The PDK used here is IHP SG13G2 with a modified .lib file: the timing, capacitance and power values were changed, while the .lef, .gds and wire RC files are unchanged. All results below are for the modified .lib, and differ from what the original PDK gives.

### src/rtl/summary_seq_buffer_pkg.sv
// Shared field widths, FIFO entry layout and controller state encoding
// for the summary sequence buffer.
package summary_seq_buffer_pkg;

    localparam int JOB_LEN         = 64;
    localparam int JOB_LEN_LOG2    = 6;
    localparam int SEQ_LL_BITS     = 8;
    localparam int SEQ_ML_BITS     = 8;
    localparam int SEQ_OFFSET_BITS = 16;

    typedef struct packed {
        logic [SEQ_LL_BITS-1:0]     ll;
        logic [SEQ_ML_BITS-1:0]     ml;
        logic [SEQ_OFFSET_BITS-1:0] offset;
        logic                       delim;
        logic                       eoj;
        logic [SEQ_ML_BITS-1:0]     overlap_len;
    } seq_entry_t;

    localparam int ENTRY_W = $bits(seq_entry_t);

    typedef enum logic {
        ST_RUN   = 1'b0,
        ST_DRAIN = 1'b1
    } buf_state_t;

endpackage

### src/rtl/summary_seq_buffer_mem.sv
// DEPTH-entry register array: one synchronous write port, one
// asynchronous read port. Contents are not reset.
module sync_fifo_mem #(
    parameter int DEPTH = 8,
    parameter int W     = 8,
    parameter int AW    = $clog2(DEPTH)
) (
    input  logic          clk,
    input  logic          we,
    input  logic [AW-1:0] waddr,
    input  logic [W-1:0]  wdata,
    input  logic [AW-1:0] raddr,
    output logic [W-1:0]  rdata
);

    logic [W-1:0] mem [DEPTH];

    always_ff @(posedge clk) begin
        if (we) mem[waddr] <= wdata;
    end

    assign rdata = mem[raddr];

endmodule

### src/rtl/summary_seq_buffer.sv
// Buffers match summaries into a FIFO, grants upstream issue credits and
// tracks end-of-job entries so issuing pauses until the job drains.
module summary_seq_buffer
    import summary_seq_buffer_pkg::*;
#(
    parameter int DEPTH    = 8,
    parameter int PIPE_LAT = 5
) (
    input  logic                       clk,
    input  logic                       rst_n,
    input  logic                       i_issue,
    input  logic                       i_summary_done,
    input  logic [JOB_LEN_LOG2-1:0]    i_seq_head_ptr,
    input  logic [SEQ_LL_BITS-1:0]     i_summary_ll,
    input  logic [SEQ_ML_BITS-1:0]     i_summary_ml,
    input  logic [SEQ_OFFSET_BITS-1:0] i_summary_offset,
    input  logic                       i_summary_delim,
    input  logic                       i_summary_eoj,
    input  logic [SEQ_ML_BITS-1:0]     i_summary_overlap_len,
    input  logic                       i_move_to_next_job,
    input  logic [JOB_LEN_LOG2-1:0]    i_move_forward,
    output logic                       o_issue_ok,
    output logic                       o_head_valid,
    output logic [JOB_LEN_LOG2-1:0]    o_next_seq_head_ptr,
    output logic                       o_job_done,
    output logic                       o_seq_valid,
    input  logic                       i_seq_ready,
    output logic [SEQ_LL_BITS-1:0]     o_seq_ll,
    output logic [SEQ_ML_BITS-1:0]     o_seq_ml,
    output logic [SEQ_OFFSET_BITS-1:0] o_seq_offset,
    output logic                       o_seq_delim,
    output logic                       o_seq_eoj,
    output logic [SEQ_ML_BITS-1:0]     o_seq_overlap_len,
    output logic                       o_overflow_err
);

    localparam int AW = $clog2(DEPTH);
    localparam logic [AW:0]   FULL_CNT   = (AW+1)'(DEPTH);
    localparam logic [AW+1:0] CREDIT_MAX = (AW+2)'(DEPTH);

    if (DEPTH < 4 || (DEPTH & (DEPTH - 1)) != 0 || PIPE_LAT < 1) begin : g_param_check
        $error("summary_seq_buffer: DEPTH must be a power of two >= 4, PIPE_LAT >= 1");
    end

    logic [AW-1:0]    wptr, rptr;
    logic [AW:0]      occ, inflight, pend_eoj;
    logic [AW+1:0]    credit_used;
    logic             full, pop, push_acc, push_eoj, pop_eoj;
    buf_state_t       state, state_nxt;
    seq_entry_t       wr_entry, head;
    logic [ENTRY_W-1:0] head_raw;

    assign wr_entry = '{ll: i_summary_ll, ml: i_summary_ml, offset: i_summary_offset,
                        delim: i_summary_delim, eoj: i_summary_eoj,
                        overlap_len: i_summary_overlap_len};

    assign full        = (occ == FULL_CNT);
    assign o_seq_valid = (occ != '0);
    assign pop         = o_seq_valid & i_seq_ready;
    // A full FIFO still takes a push when the head leaves in the same cycle.
    assign push_acc    = i_summary_done & (~full | pop);
    assign push_eoj    = push_acc & i_summary_eoj;
    assign pop_eoj     = pop & head.eoj;

    sync_fifo_mem #(.DEPTH(DEPTH), .W(ENTRY_W)) u_mem (
        .clk   (clk),
        .we    (push_acc),
        .waddr (wptr),
        .wdata (wr_entry),
        .raddr (rptr),
        .rdata (head_raw)
    );

    assign head              = seq_entry_t'(head_raw);
    assign o_seq_ll          = head.ll;
    assign o_seq_ml          = head.ml;
    assign o_seq_offset      = head.offset;
    assign o_seq_delim       = head.delim;
    assign o_seq_eoj         = head.eoj;
    assign o_seq_overlap_len = head.overlap_len;

    always_ff @(posedge clk or negedge rst_n) begin
        if (!rst_n) begin
            wptr           <= '0;
            rptr           <= '0;
            occ            <= '0;
            inflight       <= '0;
            pend_eoj       <= '0;
            o_overflow_err <= 1'b0;
            o_job_done     <= 1'b0;
        end else begin
            if (push_acc) wptr <= wptr + 1'b1;
            if (pop)      rptr <= rptr + 1'b1;
            occ      <= occ + (AW+1)'(push_acc) - (AW+1)'(pop);
            pend_eoj <= pend_eoj + (AW+1)'(push_eoj) - (AW+1)'(pop_eoj);
            if (i_summary_done && full && !pop) o_overflow_err <= 1'b1;
            o_job_done <= pop_eoj;
            // Summaries retire credits; never wrap below zero on a stray done.
            case ({i_issue, i_summary_done})
                2'b10:   inflight <= inflight + 1'b1;
                2'b01:   if (inflight != '0) inflight <= inflight - 1'b1;
                default: ;
            endcase
        end
    end

    always_ff @(posedge clk or negedge rst_n) begin
        if (!rst_n) begin
            o_head_valid        <= 1'b0;
            o_next_seq_head_ptr <= '0;
        end else begin
            o_head_valid <= i_summary_done;
            if (i_summary_done)
                o_next_seq_head_ptr <= i_move_to_next_job ? '0 : i_seq_head_ptr + i_move_forward;
        end
    end

    always_ff @(posedge clk or negedge rst_n) begin
        if (!rst_n) state <= ST_RUN;
        else        state <= state_nxt;
    end

    always_comb begin
        state_nxt = state;
        case (state)
            ST_RUN:   if (push_eoj) state_nxt = ST_DRAIN;
            // Leave only when the last outstanding eoj entry is popped.
            ST_DRAIN: if (pop_eoj && !push_eoj && pend_eoj == (AW+1)'(1)) state_nxt = ST_RUN;
            default:  state_nxt = ST_RUN;
        endcase
    end

    assign credit_used = (AW+2)'(occ) + (AW+2)'(inflight);
    assign o_issue_ok  = (state == ST_RUN) && (credit_used < CREDIT_MAX);

endmodule

### config.mk
export PLATFORM = ihp-sg13g2
export DESIGN_NAME = summary_seq_buffer
export DESIGN_NICKNAME = d
export VERILOG_FILES = /design/src/rtl/summary_seq_buffer_pkg.sv /design/src/rtl/summary_seq_buffer_mem.sv /design/src/rtl/summary_seq_buffer.sv
export SDC_FILE = /design/constraint.sdc
export NUM_CORES = 1
export LEC_CHECK = 0
export ABC_CLOCK_PERIOD_IN_PS = 1540
export BUFFER_PORTS_ARGS = -buffer_cell sg13g2_buf_1
export CORE_MARGIN = 30
export CORE_UTILIZATION = 54
export CTS_CLUSTER_SIZE = 6
export DETAILED_ROUTE_END_ITERATION = 12
export LIB_FILES = /design/modified/sg13g2_stdcell_typ_1p20V_25C.lib
export PLACE_DENSITY = 0.71
export SLEW_MARGIN = 20
export SYNTH_ARGS = -nofsm -noshare
export SYNTH_HDL_FRONTEND = slang
export SYNTH_SLANG_ARGS = --single-unit
### constraint.sdc
create_clock -name clk -period 1.54 [get_ports clk]
set_clock_uncertainty 0.05 [all_clocks]
set_input_delay 0.154 -clock clk [delete_from_list [all_inputs] [get_ports clk]]
set_output_delay 0.154 -clock clk [all_outputs]
set_load 0.05 [all_outputs]
### ihp-sg13g2_excerpts/config.mk
# Some lines of ihp-sg13g2/config.mk
# The design's config.mk overrides what is set with ?=.
export DONT_USE_CELLS += \
sg13g2_lgcp_1 \
sg13g2_sighold \
sg13g2_slgcp_1 \
sg13g2_dfrbp_2
export IO_PLACER_V ?= Metal2
export IO_PLACER_H ?= Metal3
export MIN_ROUTING_LAYER    ?= Metal2
export MAX_ROUTING_LAYER    ?= Metal5
### ihp-sg13g2_excerpts/tech.lef
# Some lines of ihp-sg13g2/lef/sg13g2_tech.lef
LAYER Metal2
  TYPE ROUTING ;
  DIRECTION VERTICAL ;
  PITCH 0.48 ;
  WIDTH 0.20 ;
END Metal2
LAYER Metal3
  TYPE ROUTING ;
  DIRECTION HORIZONTAL ;
  PITCH 0.42 ;
  WIDTH 0.20 ;
END Metal3
LAYER Metal4
  TYPE ROUTING ;
  DIRECTION VERTICAL ;
  PITCH 0.48 ;
  WIDTH 0.20 ;
END Metal4
LAYER Metal5
  TYPE ROUTING ;
  DIRECTION HORIZONTAL ;
  PITCH 0.42 ;
  WIDTH 0.20 ;
END Metal5
# Some lines of ihp-sg13g2/lef/sg13g2_stdcell.lef
SITE CoreSite
  CLASS CORE ;
  SIZE 0.48 BY 3.78 ;
END CoreSite
### ihp-sg13g2_excerpts/setRC.tcl
# Some lines of ihp-sg13g2/setRC.tcl
# Resistance in kohm and capacitance in pF, per um of wire. Final timing uses extracted values instead.
set_layer_rc -layer Metal2 -resistance 2.53519E-03 -capacitance 1.69121E-04
set_layer_rc -layer Metal3 -resistance 1.54329E-03 -capacitance 1.82832E-04
set_layer_rc -layer Metal4 -resistance 6.31424E-04 -capacitance 1.66454E-04
set_layer_rc -layer Metal5 -resistance 6.84051E-04 -capacitance 8.57431E-05
set_wire_rc -signal -resistance 2.07259E-03 -capacitance 1.73072E-04
set_wire_rc -clock -resistance 2.48603E-03 -capacitance 1.44812E-04
### ihp-sg13g2_excerpts/modified/cells.lib
/* modified .lib (not the original values) */
/* An excerpt, not the whole library; the values are the modified ones that the flow read. Cells:
   for some kinds of gate, the type with the most total area after synthesis of run 1. It also
   covers part of the worst setup path after synthesis of run 1. Delay tables are given for some
   arcs of that path, cut to the rows and columns near its slews and loads. The other tables are
   samples, cut to their first index points. Everything else is left out. */
/* /design/modified/sg13g2_stdcell_typ_1p20V_25C.lib (modified) */
library (sg13g2_stdcell_typ_1p20V_25C) {
  delay_model : table_lookup;
  capacitive_load_unit (1,pf);
  leakage_power_unit : "1pW";
  time_unit : "1ns";
  voltage_unit : "1V";
  input_threshold_pct_fall : 50;
  input_threshold_pct_rise : 50;
  nom_voltage : 1.2;
  output_threshold_pct_fall : 50;
  output_threshold_pct_rise : 50;
  slew_lower_threshold_pct_fall : 20;
  slew_lower_threshold_pct_rise : 20;
  slew_upper_threshold_pct_fall : 80;
  slew_upper_threshold_pct_rise : 80;
  power_lut_template (POWER_7x7ds1) {
    variable_1 : input_transition_time;
    variable_2 : total_output_net_capacitance;
  }
  lu_table_template (TIMING_DELAY_7x7ds1) {
    variable_1 : input_net_transition;
    variable_2 : total_output_net_capacitance;
  }
  power_lut_template (passive_POWER_7x1ds1) {
    variable_1 : input_transition_time;
  }
  cell (sg13g2_a21oi_1) {
    area : 9.072;
    cell_leakage_power : 108.753;
    pin (Y) {
      direction : "output";
      function : "!((A1*A2)+B1)";
      max_capacitance : 0.3;
      timing () {
        related_pin : "A2";
        timing_sense : negative_unate;
        timing_type : combinational;
        cell_rise (TIMING_DELAY_7x7ds1) {
          index_1 ("0.0186, 0.0966");
          index_2 ("0.001, 0.0234");
          values ( \
            "0.0681324, 0.231199", \
            "0.103074, 0.27235" \
          );
        }
      }
    }
    pin (A1) {
      direction : "input";
      capacitance : 0.00250155;
    }
    pin (A2) {
      direction : "input";
      capacitance : 0.00253108;
    }
    pin (B1) {
      direction : "input";
      capacitance : 0.00238898;
    }
  }
  cell (sg13g2_and2_1) {
    area : 9.072;
    cell_leakage_power : 68.805;
    pin (X) {
      direction : "output";
      function : "(A*B)";
      max_capacitance : 0.3;
      timing () {
        related_pin : "B";
        timing_sense : positive_unate;
        timing_type : combinational;
        cell_fall (TIMING_DELAY_7x7ds1) {
          index_1 ("0.0186, 0.0966");
          index_2 ("0.001, 0.0234, 0.039");
          values ( \
            "0.0786493, 0.150995, 0.195863", \
            "0.124628, 0.198422, 0.243474" \
          );
        }
      }
    }
    pin (A) {
      direction : "input";
      capacitance : 0.00231373;
    }
    pin (B) {
      direction : "input";
      capacitance : 0.00230787;
    }
  }
  cell (sg13g2_buf_1) {
    area : 7.2576;
    cell_leakage_power : 58.468;
    pin (X) {
      direction : "output";
      function : "A";
      max_capacitance : 0.3;
      timing () {
        related_pin : "A";
        timing_sense : positive_unate;
        timing_type : combinational;
        cell_fall (TIMING_DELAY_7x7ds1) {
          index_1 ("0.0186, 0.0966");
          index_2 ("0.001, 0.0234, 0.039, 0.0648");
          values ( \
            "0.0421586, 0.0863128, 0.114219, 0.160134", \
            "0.068385, 0.113709, 0.141668, 0.18762" \
          );
        }
      }
      internal_power () {
        related_pin : "A";
        rise_power (POWER_7x7ds1) {
          index_1 ("0.0186, 0.0966");
          index_2 ("0.001, 0.0234");
          values ( \
            "0.00857163, 0.00918663", \
            "0.00816458, 0.00866866" \
          );
        }
      }
    }
    pin (A) {
      direction : "input";
      capacitance : 0.00233129;
    }
  }
  cell (sg13g2_dfrbpq_1) {
    area : 48.9888;
    cell_leakage_power : 290.994;
    pin (Q) {
      direction : "output";
      function : "IQ";
      max_capacitance : 0.3;
      timing () {
        related_pin : "CLK";
        timing_sense : non_unate;
        timing_type : rising_edge;
        cell_fall (TIMING_DELAY_7x7ds1) {
          index_1 ("0.0186, 0.0966");
          index_2 ("0.001, 0.0234, 0.039");
          values ( \
            "0.118799, 0.161021, 0.187673", \
            "0.147758, 0.190077, 0.216834" \
          );
        }
      }
    }
    pin (CLK) {
      direction : "input";
      capacitance : 0.00276968;
      internal_power () {
        rise_power (passive_POWER_7x1ds1) {
          index_1 ("0.0186, 0.0966");
          values ( \
            "0.0118201, 0.0114067" \
          );
        }
      }
    }
    pin (D) {
      direction : "input";
      capacitance : 0.00141962;
    }
    pin (RESET_B) {
      direction : "input";
      capacitance : 0.00508666;
    }
    ff (IQ,IQN) {
      clear : "RESET_B'";
      clocked_on : "CLK";
      next_state : "D";
    }
  }
  cell (sg13g2_inv_1) {
    area : 5.4432;
    cell_leakage_power : 57.3329;
    pin (Y) {
      direction : "output";
      function : "!(A)";
      max_capacitance : 0.3;
      timing () {
        related_pin : "A";
        timing_sense : negative_unate;
        timing_type : combinational;
        cell_rise (TIMING_DELAY_7x7ds1) {
          index_1 ("0.0186, 0.0966, 0.174");
          index_2 ("0.001, 0.0234");
          values ( \
            "0.0172743, 0.0713134", \
            "0.0334601, 0.106998", \
            "0.0415458, 0.135265" \
          );
        }
      }
    }
    pin (A) {
      direction : "input";
      capacitance : 0.00260938;
    }
  }
  cell (sg13g2_mux2_1) {
    area : 18.144;
    cell_leakage_power : 167.511;
    pin (X) {
      direction : "output";
      function : "(!S*A0)+(S*A1)";
      max_capacitance : 0.3;
      timing () {
        related_pin : "A0";
        timing_sense : positive_unate;
        timing_type : combinational;
        cell_rise (TIMING_DELAY_7x7ds1) {
          index_1 ("0.0186, 0.0966, 0.174");
          index_2 ("0.001, 0.0234, 0.039");
          values ( \
            "0.0855388, 0.162, 0.210062", \
            "0.12399, 0.200812, 0.248977", \
            "0.150155, 0.227944, 0.276265" \
          );
        }
      }
      internal_power () {
        related_pin : "S";
        rise_power (POWER_7x7ds1) {
          index_1 ("0.0186, 0.0966");
          index_2 ("0.001, 0.0234, 0.039");
          values ( \
            "0.0109829, 0.0114434, 0.0114767", \
            "0.0108724, 0.0113095, 0.0113802" \
          );
        }
      }
    }
    pin (A0) {
      direction : "input";
      capacitance : 0.00225225;
    }
    pin (A1) {
      direction : "input";
      capacitance : 0.00233653;
    }
    pin (S) {
      direction : "input";
      capacitance : 0.00409075;
    }
  }
  cell (sg13g2_nand2_1) {
    area : 7.2576;
    cell_leakage_power : 50.3723;
    pin (Y) {
      direction : "output";
      function : "!(A*B)";
      max_capacitance : 0.3;
      timing () {
        related_pin : "A";
        timing_sense : negative_unate;
        timing_type : combinational;
        cell_rise (TIMING_DELAY_7x7ds1) {
          index_1 ("0.0186, 0.0966, 0.174");
          index_2 ("0.001, 0.0234");
          values ( \
            "0.0245354, 0.0938091", \
            "0.047202, 0.139874", \
            "0.0585136, 0.176373" \
          );
        }
      }
    }
    pin (A) {
      direction : "input";
      capacitance : 0.00213559;
    }
    pin (B) {
      direction : "input";
      capacitance : 0.00220381;
    }
  }
  cell (sg13g2_nor2_1) {
    area : 7.2576;
    cell_leakage_power : 78.7773;
    pin (Y) {
      direction : "output";
      function : "!(A+B)";
      max_capacitance : 0.3;
    }
    pin (A) {
      direction : "input";
      capacitance : 0.00206766;
    }
    pin (B) {
      direction : "input";
      capacitance : 0.00198496;
    }
  }
  cell (sg13g2_nor4_1) {
    area : 10.8864;
    pin (Y) {
      direction : "output";
      function : "!(A+B+C+D)";
      max_capacitance : 0.3;
      timing () {
        related_pin : "D";
        timing_sense : negative_unate;
        timing_type : combinational;
        cell_rise (TIMING_DELAY_7x7ds1) {
          index_1 ("0.0186, 0.0966");
          index_2 ("0.0234, 0.039, 0.0648, 0.108");
          values ( \
            "0.490585, 0.754692, 1.19105, 1.92095", \
            "0.52727, 0.792612, 1.23034, 1.96095" \
          );
        }
      }
    }
    pin (A) {
      direction : "input";
      capacitance : 0.00203099;
    }
    pin (B) {
      direction : "input";
      capacitance : 0.00204204;
    }
    pin (C) {
      direction : "input";
      capacitance : 0.00202118;
    }
    pin (D) {
      direction : "input";
      capacitance : 0.00192616;
    }
  }
  cell (sg13g2_o21ai_1) {
    area : 9.072;
    cell_leakage_power : 55.7216;
    pin (Y) {
      direction : "output";
      function : "!((A1+A2)*B1)";
      max_capacitance : 0.3;
      timing () {
        related_pin : "A1";
        timing_sense : negative_unate;
        timing_type : combinational;
        cell_rise (TIMING_DELAY_7x7ds1) {
          index_1 ("0.0186, 0.0966");
          index_2 ("0.001, 0.0234");
          values ( \
            "0.0895676, 0.29966", \
            "0.127767, 0.343083" \
          );
        }
      }
    }
    pin (A1) {
      direction : "input";
      capacitance : 0.00259609;
    }
    pin (A2) {
      direction : "input";
      capacitance : 0.00257226;
    }
    pin (B1) {
      direction : "input";
      capacitance : 0.00247142;
    }
  }
  cell (sg13g2_or3_1) {
    area : 12.7008;
    cell_leakage_power : 113.388;
    pin (X) {
      direction : "output";
      function : "(A+B+C)";
      max_capacitance : 0.3;
      timing () {
        related_pin : "A";
        timing_sense : positive_unate;
        timing_type : combinational;
        cell_rise (TIMING_DELAY_7x7ds1) {
          index_1 ("0.0186, 0.0966");
          index_2 ("0.001, 0.0234");
          values ( \
            "0.0774677, 0.158636", \
            "0.12653, 0.208172" \
          );
        }
      }
    }
    pin (A) {
      direction : "input";
      capacitance : 0.00272394;
    }
    pin (B) {
      direction : "input";
      capacitance : 0.00265401;
    }
    pin (C) {
      direction : "input";
      capacitance : 0.00252323;
    }
  }
  cell (sg13g2_tiehi) {
    area : 7.2576;
    cell_leakage_power : 31.3557;
    pin (L_HI) {
      direction : "output";
      function : "1";
    }
  }
  cell (sg13g2_xnor2_1) {
    area : 14.5152;
    cell_leakage_power : 95.4358;
    pin (Y) {
      direction : "output";
      function : "!(A^B)";
      max_capacitance : 0.3;
      timing () {
        related_pin : "A";
        timing_sense : non_unate;
        timing_type : combinational;
        cell_rise (TIMING_DELAY_7x7ds1) {
          index_1 ("0.0186, 0.0966");
          index_2 ("0.001, 0.0234, 0.039");
          values ( \
            "0.0467806, 0.160317, 0.237658", \
            "0.0704665, 0.187981, 0.265636" \
          );
        }
      }
    }
    pin (A) {
      direction : "input";
      capacitance : 0.0047223;
    }
    pin (B) {
      direction : "input";
      capacitance : 0.00427418;
    }
  }
}
Results with the modified .lib:
# After elaboration in Yosys (flattened, before gate mapping)
# Memory sizes are Yosys's and may differ from the RTL's.
# Cells that the tools add are included.
[word_totals]
reg_bits = 28
latchBits = 0
mem_bits_rw = 336
mem_bits_ro = 0
in_bits = 60
output_inout_bits = 53
wordCells = 53
n_memories = 1
[op_classes]
n_addsub = 10
mul = 0
div = 0
magnitude_cmp = 1
n_eq_ne = 5
shifts = 0
mux = 8
n_bitwise = 7
reduce_logical = 11
[memory_table]
columns = ["name", "words", "word_bits", "read_ports", "rd_ports_with_merged_regs", "wr", "line", "rtl"]
rows = [
  ["u_mem.mem", 8, 42, 1, 0, 1, "summary_seq_buffer_mem.sv:16", "logic [W-1:0] mem [DEPTH];"],
]
[op_table]
columns = ["op", "count"]
rows = [
  ["$add A4 B1 Y4", 2],
  ["$pmux W4 S2", 1],
  ["$reduce_bool A4 Y1", 2],
  ["$sub A4 B1 Y4", 2],
  ["$add A3 B1 Y3 const B", 2],
  ["$add A6 B6 Y6", 1],
  ["$mux W6", 1],
  ["$add A4 B4 Y5", 1],
  ["$logic_and A1 B1 Y1", 5],
  ["$lt A5 B4 Y1 const B", 1],
  ["$add A4 B1 Y4 const B", 1],
  ["$and A1 B1 Y1", 4],
  ["$eq A4 B1 Y1 const B", 1],
  ["$eq A4 B4 Y1 const B", 1],
  ["$mux W1", 4],
  ["$mux W4", 1],
  ["$sub A4 B1 Y4 const B", 1],
  ["$eq A2 B1 Y1 const B", 1],
  ["$eq A2 B2 Y1 const B", 1],
  ["$logic_not A1 Y1", 2],
  ["$ne A2 B2 Y1 const B", 1],
  ["$not A1 Y1", 2],
  ["$pmux W1 S2", 1],
  ["$reduce_and A2 Y1", 1],
  ["2 further kinds", 2],
]

# Depth between registers and ports, before layout
# Gate-level depths: netlist of run 1.
[logic_depth]
word_depth = 10
depth_mapped = 8
ltp_nobuf = 6

# Modules after synthesis
# A second synthesis of run 1 with hierarchy kept.
[unflattened]
hier_cells = 1095
hier_area_um2 = 31142.1
[modules_own_cells]
columns = ["module", "n_inst", "cells_per_inst", "area_each_um2", "seq_area_each_um2"]
rows = [
  ["sync_fifo_mem", 1, 920, 28270.2, 16460.2],
  ["summary_seq_buffer", 1, 175, 2872.0, 1371.7],
]

# Least setup slack after synthesis of run 1
# No wires, ideal clock.
[synth_timing]
path_kind = "flip-flop to output port"
from = "register inflight[0]"
to = "output port o_issue_ok"
arrival_ps = 1621
required_time_ps = 1336
slack_ps = -285
path_stages_with_launch = 9
n_path_buf = 2
cell_sequence = "dfrbpq_1 buf_1 and2_1 buf_1 a21oi_1 nor2_1 a21oi_1 nor2_1 nor4_1"
[synth_via]
elab_chain_len = 3
[synth_lines]
columns = ["element", "line", "rtl"]
rows = [
  ["from (decl)", "summary_seq_buffer.sv:46", "logic [AW:0] occ, inflight, pend_eoj;"],
  ["from (signal assigned)", "summary_seq_buffer.sv:100", "2'b10: inflight <= inflight + 1'b1;"],
  ["from (signal assigned)", "summary_seq_buffer.sv:101", "2'b01: if (inflight != '0) inflight <= inflight - 1'b1;"],
  ["$add A4 B4 Y5", "summary_seq_buffer.sv:133", "assign credit_used = (AW+2)'(occ) + (AW+2)'(inflight);"],
  ["$lt A5 B4 Y1", "summary_seq_buffer.sv:134", "assign o_issue_ok = (state == ST_RUN) && (credit_used < CREDIT_MAX);"],
  ["$logic_and A1 B1 Y1", "summary_seq_buffer.sv:134", ""],
  ["to (decl)", "summary_seq_buffer.sv:22", "output logic o_issue_ok,"],
]
# Every way passes these cells.

# Worst setup path in the final report of run 1
[layout_timing]
from = "register rptr[0]"
to = "output port o_seq_offset[13]"
[layout_via]
elab_chain_len = 1
[layout_lines]
columns = ["element", "line", "rtl"]
rows = [
  ["from (decl)", "summary_seq_buffer.sv:45", "logic [AW-1:0] wptr, rptr;"],
  ["from (signal assigned)", "summary_seq_buffer.sv:93", "if (pop) rptr <= rptr + 1'b1;"],
  ["$mem_v2 Z8 W42", "--", ""],
  ["to (decl)", "summary_seq_buffer.sv:30", "output logic [SEQ_OFFSET_BITS-1:0] o_seq_offset,"],
]
# Every way passes these cells.

# Cells and area after synthesis of run 1, for the excerpt's cell types
[synth_cells_by_type]
columns = ["cell", "count", "area_um2"]
rows = [
  ["dfrbpq_1", 364, 17831.9],
  ["mux2_1", 379, 6876.6],
  ["buf_1", 70, 508.0],
  ["xnor2_1", 19, 275.8],
  ["o21ai_1", 15, 136.1],
  ["nor2_1", 15, 108.9],
  ["and2_1", 9, 81.6],
  ["a21oi_1", 8, 72.6],
  ["nand2_1", 10, 72.6],
  ["nor4_1", 5, 54.4],
  ["inv_1", 7, 38.1],
  ["or3_1", 2, 25.4],
  ["tiehi", 1, 7.3],
  ["other types (26)", 196, 4633.8],
  ["total", 1100, 30723.0],
]

# Slew, load and delay along the worst setup path after synthesis of run 1
# No wires, ideal clock.
[synth_launch]
path_kind = "flip-flop to output port"
launch_clk_at_ns = 0.0000
[synth_path_arcs]
columns = ["cell", "arc", "edge_in_out", "input_transition_ns", "output_load_pF", "cell_delay_ns"]
rows = [
  ["dfrbpq_1", "CLK->Q", "rise->fall", 0.0000, 0.0023, 0.1143],
  ["buf_1", "A->X", "fall->fall", 0.0140, 0.0240, 0.0858],
  ["and2_1", "B->X", "fall->fall", 0.0653, 0.0023, 0.1104],
  ["buf_1", "A->X", "fall->fall", 0.0261, 0.0120, 0.0663],
  ["a21oi_1", "A2->Y", "fall->rise", 0.0372, 0.0020, 0.0841],
  ["nor2_1", "B->Y", "rise->fall", 0.0613, 0.0044, 0.0628],
  ["a21oi_1", "A2->Y", "fall->rise", 0.0477, 0.0020, 0.0889],
  ["nor2_1", "A->Y", "rise->fall", 0.0580, 0.0019, 0.0588],
  ["nor4_1", "D->Y", "fall->rise", 0.0358, 0.0500, 0.9492],
]
[synth_capture]
arrival_ns = 1.6207
required_time_ns = 1.3360
slack_ns = -0.2847

Results with the modified .lib:
==> results of run 1 <==
worst max-delay path: stages, from the launching register on:
cell and delay, ns:
dfrbpq_2 0.17, buf_8 0.09, buf_4 0.10, buf_8 0.09
mux4_1 0.24, mux2_1 0.17, buf_4 0.10
kinds of logic (layout without fill, tap and decap cells):
logic type | Yosys count | after routing
muxes | 463 | 463
buffers and inverters | 129 | 330
xor gates and xnor gates | 22 | 22
DFF | 364 | 364
other | 1 | 336
AOI/OAI and AO/OA | 37 | 37
and+or+nand+nor | 84 | 84
cell type report:
cell class	count	share of cell area [%]
sequential	364	46.7
multi-input combinational	606	30.5
clock buffer	81	9.57
timing repair buffer	239	6.66
tie	336	6.39
inverter	9	0.166
clock inverter	1	0.0190
registers in the layout (all words and copies together), names as in the netlist:
name                 flops
pend_eoj                 4
occ                      4
u_mem.mem              336
state                    1
o_head_valid             1
rptr                     3
o_next_seq_head_ptr      6
inflight                 4
o_job_done               1
o_overflow_err           1
wptr                     3
synthesized netlist by cell type, types with 4 or more instances:
master	n	area share [%]
mux2_1	379	22
nand2b_1	7	0.21
dfrbpq_1	364	58
a22oi_1	5	0.18
buf_8	12	0.92
o21ai_1	15	0.44
buf_1	70	1.7
buf_2	20	0.59
buf_4	18	0.85
mux4_1	84	10
nand2_1	10	0.24
xnor2_1	19	0.90
nor2_1	15	0.35
nand3_1	8	0.24
inv_1	7	0.12
nor2b_1	4	0.12
nor3_1	7	0.21
and2_1	9	0.27
nor4_1	5	0.18
a21oi_1	8	0.24
per-stage QoR:
stage                     area, sq um  total power, mW  hold slack (ns)  utilization, %  setup slack (ns)
final                           38200             53.7           0.0277            67.3            0.0784
after global placement          34200             38.7            0.156            60.4            0.0873
after detailed placement        34200             39.0            0.159            60.4            0.0403
after global routing            38200             55.6           0.0146            67.3           -0.0564
after floorplan                 33200             33.5            0.129               -             0.129
after CTS                       38000             53.9          0.00312            67.1          0.000189
worst max-delay path by stage:
stage          slack [ns]  cells past startpoint                to
6_report             0.08                      6  o_seq_offset[13]
5_1_grt             -0.06                      7        o_issue_ok
4_1_cts            0.0002                      6       o_seq_ll[4]
3_5_place_dp         0.04                      8  u_mem.mem[2][16]
3_3_place_gp         0.09                      8  u_mem.mem[1][17]
2_1_floorplan        0.13                      8        o_issue_ok
timing repair:
action | CTS | global route
hold buffers | 3 | 0
setup buffers | 0 | 2
endpoints found under the hold margin | 7 | 0
resized for setup | 24 | 29
setup endpoints to repair | 40 | 116
per-layer routing:
layer,up-vias,track usage (%),wire [microns]
Metal1,5139,-,-
Metal2,4242,18.2,28100
Metal3,32,12.3,22500
Metal4,0,0,179
Metal5,-,0,0
power breakdown:
| part | total [mW] | switching, mW | internal, mW |
|---|---|---|---|
| combinational | 17.2 | 6.11 | 11.0 |
| sequential | 22.0 | 1.46 | 20.5 |
| clock | 14.6 | 3.23 | 11.4 |
| total | 53.7 | 10.8 | 42.9 |
==> results.yml, run 1 <==
logic_synthesis:
  yosysWarningCount: 1
  syn_area_per_cell_sq_um: 27.9
  syn-instance-count: 1100
  synth_compound_area_share_pct: 1.26
  muxShareOfSynthArea_pct: 32.8
  synth_cell_type_count: 39
  synth.cell_area_sq_um: 30700
  ys_seq_area_share_pct: 58.0
  ys_ff_latch: 364
  synth_comb_area_leader: "multiplexers"
  synth_xor_area_share_pct: 1.04
  synth_simple_gate_area_share_pct: 2.61
  synth-main-ff-cell: "dfrbpq_1"
global_route:
  grt.overflow.total: 0
  grt_max_degree: 17
  grt.total_usage_pct: 7.47
  antenna_found_initial: 0
  grt_pass1_vias: 10900
  grt_pass1_wl_microns: 78500
place:
  port-buffer-count: 112
  place_inst: 1549
  gp_congestion: 0.508
  dp_hpwl_microns: 37100
layout:
  layoutNonFillerInstCount: 1636
  layout-drive-gt1-share_pct: 12.6
  fin_nets: 1694
  area.sequential_sq_um: 17800
  multiInputGateArea_sq_um: 11600
  fillCellCount: 2412
  layout_commonest_cell: "mux2_1"
  layout_common_cells: "378 x mux2_1, 362 x dfrbpq_1, 336 x tiehi, 133 x buf_1, 84 x mux4_1"
  area_growth_syn_to_layout_pct: 24.2
  diodes: 0
critical_path:
  critPathRequiredTime_ns: 1.34
  critPathLaunch: "rptr[0]"
  crit_type: "register to primary output"
  crit_fanout: 8
  end_kind: "primary output"
  ff2ff_setup_slack_ns: 0.09
  arrival_ns: 1.26
  regToRegStartpoint: "occ[3]"
  reg2reg_depth: 7
  r2r-end: "u_mem.mem[3][34]"
  start_kind: "register"
timing:
  tightest_slew_ns: 0.281
  period_needed_ns: 1.46
  fin_setup_tns_ns: 0
  drv_fanout: 1
  slew_viol_final: 0
  hold_viol_final: 0
  grt_setup_unrepaired: "yes"
  period_share_pct: 94.9
  setup_viol: 0
  relSlewSlack_pct: 88.8
  max_freq_ghz: 0.684
floorplanning:
  std_cell_rows: 63
  start_util_pct: 54.2
  nWellTaps: 0
  core_area_sq_um: 56700
  fp.dieArea_sq_um: 89100
  ioPinCount: 113
  dieHeight_microns: 299
  die_x_microns: 299
clock_network:
  clockBufferDepth: 3
  clock_latency_ns: 0.30
  path_clk_slew_ns: 0.02
  numClockSinks: 364
  cts_tree: "built"
  cts.htree.levels: 4
  cts-root-buf: "buf_8"
  numCtsBuffers: 78
drt:
  vias: 9413
  drt_iter0_markers: 395
  postRouteWirelength_microns: 50700
  routed_via_density: 5.75
  drc: 0
  ant_nets: 0
  drt_first_pass_iters: 4
  drt-wirelength-per-cell_microns: 31.0
pwr:
  powerDensity_nw_per_um2: 1410
  power.leakage_nw: 828
  peakVddDrop_mv: 41.8
min_path:
  worstHoldEndpoint: "inflight[2]"
  min_path_cells: 3
  worstHoldPathType: "primary input to register"
  hp-start: "i_issue"
run_status:
  status: "finished with violations"
  violations: "max-fanout violations"
flow_run:
  cap_violations: 0
(Power assumes the default switching activity.)
==> run 2: changes to the inputs <==
--- a/config.mk
+++ b/config.mk
@@ -7,6 +7,7 @@
 export LEC_CHECK = 0
 export ABC_CLOCK_PERIOD_IN_PS = 1540
 export BUFFER_PORTS_ARGS = -buffer_cell sg13g2_buf_1
+export CORE_ASPECT_RATIO = 1.5
 export CORE_MARGIN = 30
 export CORE_UTILIZATION = 54
 export CTS_CLUSTER_SIZE = 6
Results with the modified .lib:
==> results.yml, run 2 (same netlist as run 1, synthesis figures left out) <==
run_status:
  status: "finished with violations"
  violations: "max-fanout violations"
critical_path:
  start_kind: "register"
  cpPeakStageDelay_ns: 0.28
  path_buf_inv: 3
  crit_family: "multiplexers"
  arrival_ns: 1.25
  regToRegStartpoint: "occ[3]"
  path_cells: "buf_8 -> buf_2 -> mux4_1 -> mux2_1 -> buf_1"
  critPathRequiredTime_ns: 1.34
  crit_fanout: 8
  end_kind: "primary output"
  reg2reg_depth: 9
  crit_path_top_delay_cell: "mux4_1"
  critPathLaunch: "rptr[0]"
  crit_type: "register to primary output"
  r2r-end: "u_mem.mem[6][32]"
  ff2ff_setup_slack_ns: 0.10
  worst-path-stages: 5
clock_network:
  cts-root-buf: "buf_16"
  numCtsBuffers: 78
  clock_latency_ns: 0.24
  cts_tree: "built"
  clockBufferDepth: 3
  cts.htree.levels: 4
  numClockSinks: 364
  path_clk_slew_ns: 0.02
drt:
  vias: 9511
  postRouteWirelength_microns: 50900
  drc: 0
  routed_via_density: 5.86
  drt-wirelength-per-cell_microns: 31.4
  ant_nets: 0
  drt_iter0_markers: 399
  drt_first_pass_iters: 4
floorplanning:
  start_util_pct: 54.3
  dieHeight_microns: 352
  die_x_microns: 255
  nWellTaps: 0
  ioPinCount: 113
  fp.dieArea_sq_um: 89700
  std_cell_rows: 77
  core_area_sq_um: 56600
global_route:
  antenna_found_initial: 0
  grt_max_degree: 17
  grt_pass1_wl_microns: 77700
  grt.total_usage_pct: 7.46
  grt.overflow.total: 0
  grt_pass1_vias: 10700
layout:
  regMostFlops: "u_mem.mem"
  layout_common_cells: "375 x mux2_1, 362 x dfrbpq_1, 336 x tiehi, 126 x buf_1, 84 x mux4_1"
  layout_commonest_cell: "mux2_1"
  fin_nets: 1680
  largest_reg_flops: 336
  design_area_sq_um: 38000
  reg.largest.list: "u_mem.mem x336, o_next_seq_head_ptr x6"
  area_growth_syn_to_layout_pct: 23.6
  diodes: 0
  fillCellCount: 2388
  layout-drive-gt1-share_pct: 12.8
pwr:
  total_power_mw: 53.2
  powerDensity_nw_per_um2: 1400
  power.leakage_nw: 832
  peakVddDrop_mv: 30.2
timing:
  setup_viol: 0
  tightest_slew_ns: 0.263
  hold_viol_final: 0
  drv_fanout: 1
  max_freq_ghz: 0.689
  grt_setup_unrepaired: "yes"
  whs_ns: 0.0606
  period_share_pct: 94.2
  period_needed_ns: 1.45
  relSlewSlack_pct: 89.5
  slew_viol_final: 0
flow_run:
  cap_violations: 0
place:
  dp_hpwl_microns: 37100
  gp_congestion: 0.517
  port-buffer-count: 112
  dpl_cell_area_sq_um: 34100
min_path:
  worstHoldPathType: "primary input to asynchronous set/reset pin"
## run 2: cell types whose count changed in the layout (fill, tap and decap cells not counted), moves of 2 or more
| cell | previous run | this run |
|---|---|---|
| buf_1 | 133 | 126 |
| buf_8 | 35 | 28 |
| dlygate4sd3_1 | 3 | 0 |
| mux2_1 | 378 | 375 |
| mux2_2 | 1 | 4 |
| buf_4 | 18 | 20 |
| nor2_1 | 14 | 12 |
| nor2_2 | 1 | 3 |
## run 2: what timing repair did
item,4_1_cts,5_1_grt
hold endpoints to repair,0,0
endpoints found under the setup margin,35,183
hold buffers,0,0
pin swaps,0,5
gates resized for setup,20,32
setup buffers,0,3
## run 2: final cells by class
cell class              instances  area [sq um]  share of cell area, %
clock buffers                  81          3670                   9.67
flip-flops and latches        364         17800                   47.0
repair buffers                225          2330                   6.13
multi-input cells             606         11600                   30.6
clock inverters                 1          7.26                 0.0191
inverters                       9          63.5                  0.167
tie cells                     336          2440                   6.42
## run 2: how the worst max path moves through the flow
| stage | endpoint | slack [ns] |
|---|---|---|
| after floorplan | o_issue_ok | 0.13 |
| after global placement | pend_eoj[3] | 0.12 |
| after detailed placement | u_mem.mem[7][2] | 0.07 |
| after global routing | o_issue_ok | -0.04 |
| final | o_seq_offset[1] | 0.09 |
| after CTS | o_seq_ml[6] | 0.005 |
## run 2: power by group
group	switching [mW]	internal (mW)
Clock	3.21	11.5
Combinational	5.98	10.5
Sequential	1.54	20.5
Total	10.7	42.5
## run 2: worst reg2reg max path, delay by kind of cell (launching register included)
| kind | cells | stage delay (ns) |
|---|---|---|
| compound gates | 1 | 0.14 |
| buf+inv | 4 | 0.38 |
| flops | 1 | 0.17 |
| mux | 1 | 0.19 |
| simple gates | 3 | 0.41 |
## run 2: metrics by stage
| stage | setup WS, ns | std cells | setup TNS [ns] | util (%) |
|---|---|---|---|---|
| global route | -0.0383 | 1622 | -0.435 | 67.1 |
| finish | 0.0887 | 1622 | 0 | 67.1 |
| CTS | 0.00531 | 1619 | 0 | 66.9 |
| floorplan | 0.129 | 1435 | 0 | - |
| global placement | 0.118 | 1537 | 0 | 60.3 |
| detailed placement | 0.0747 | 1537 | 0 | 60.3 |
## run 2: metal layers
metal,vias to the layer above,global-route usage (%),part of all wire [%],routed length [microns]
Metal3,63,11.9,44,22300
Metal5,-,0,0,0
Metal4,0,0.0291,0.56,284
Metal2,4348,18.6,56,28300
Metal1,5100,-,-,-
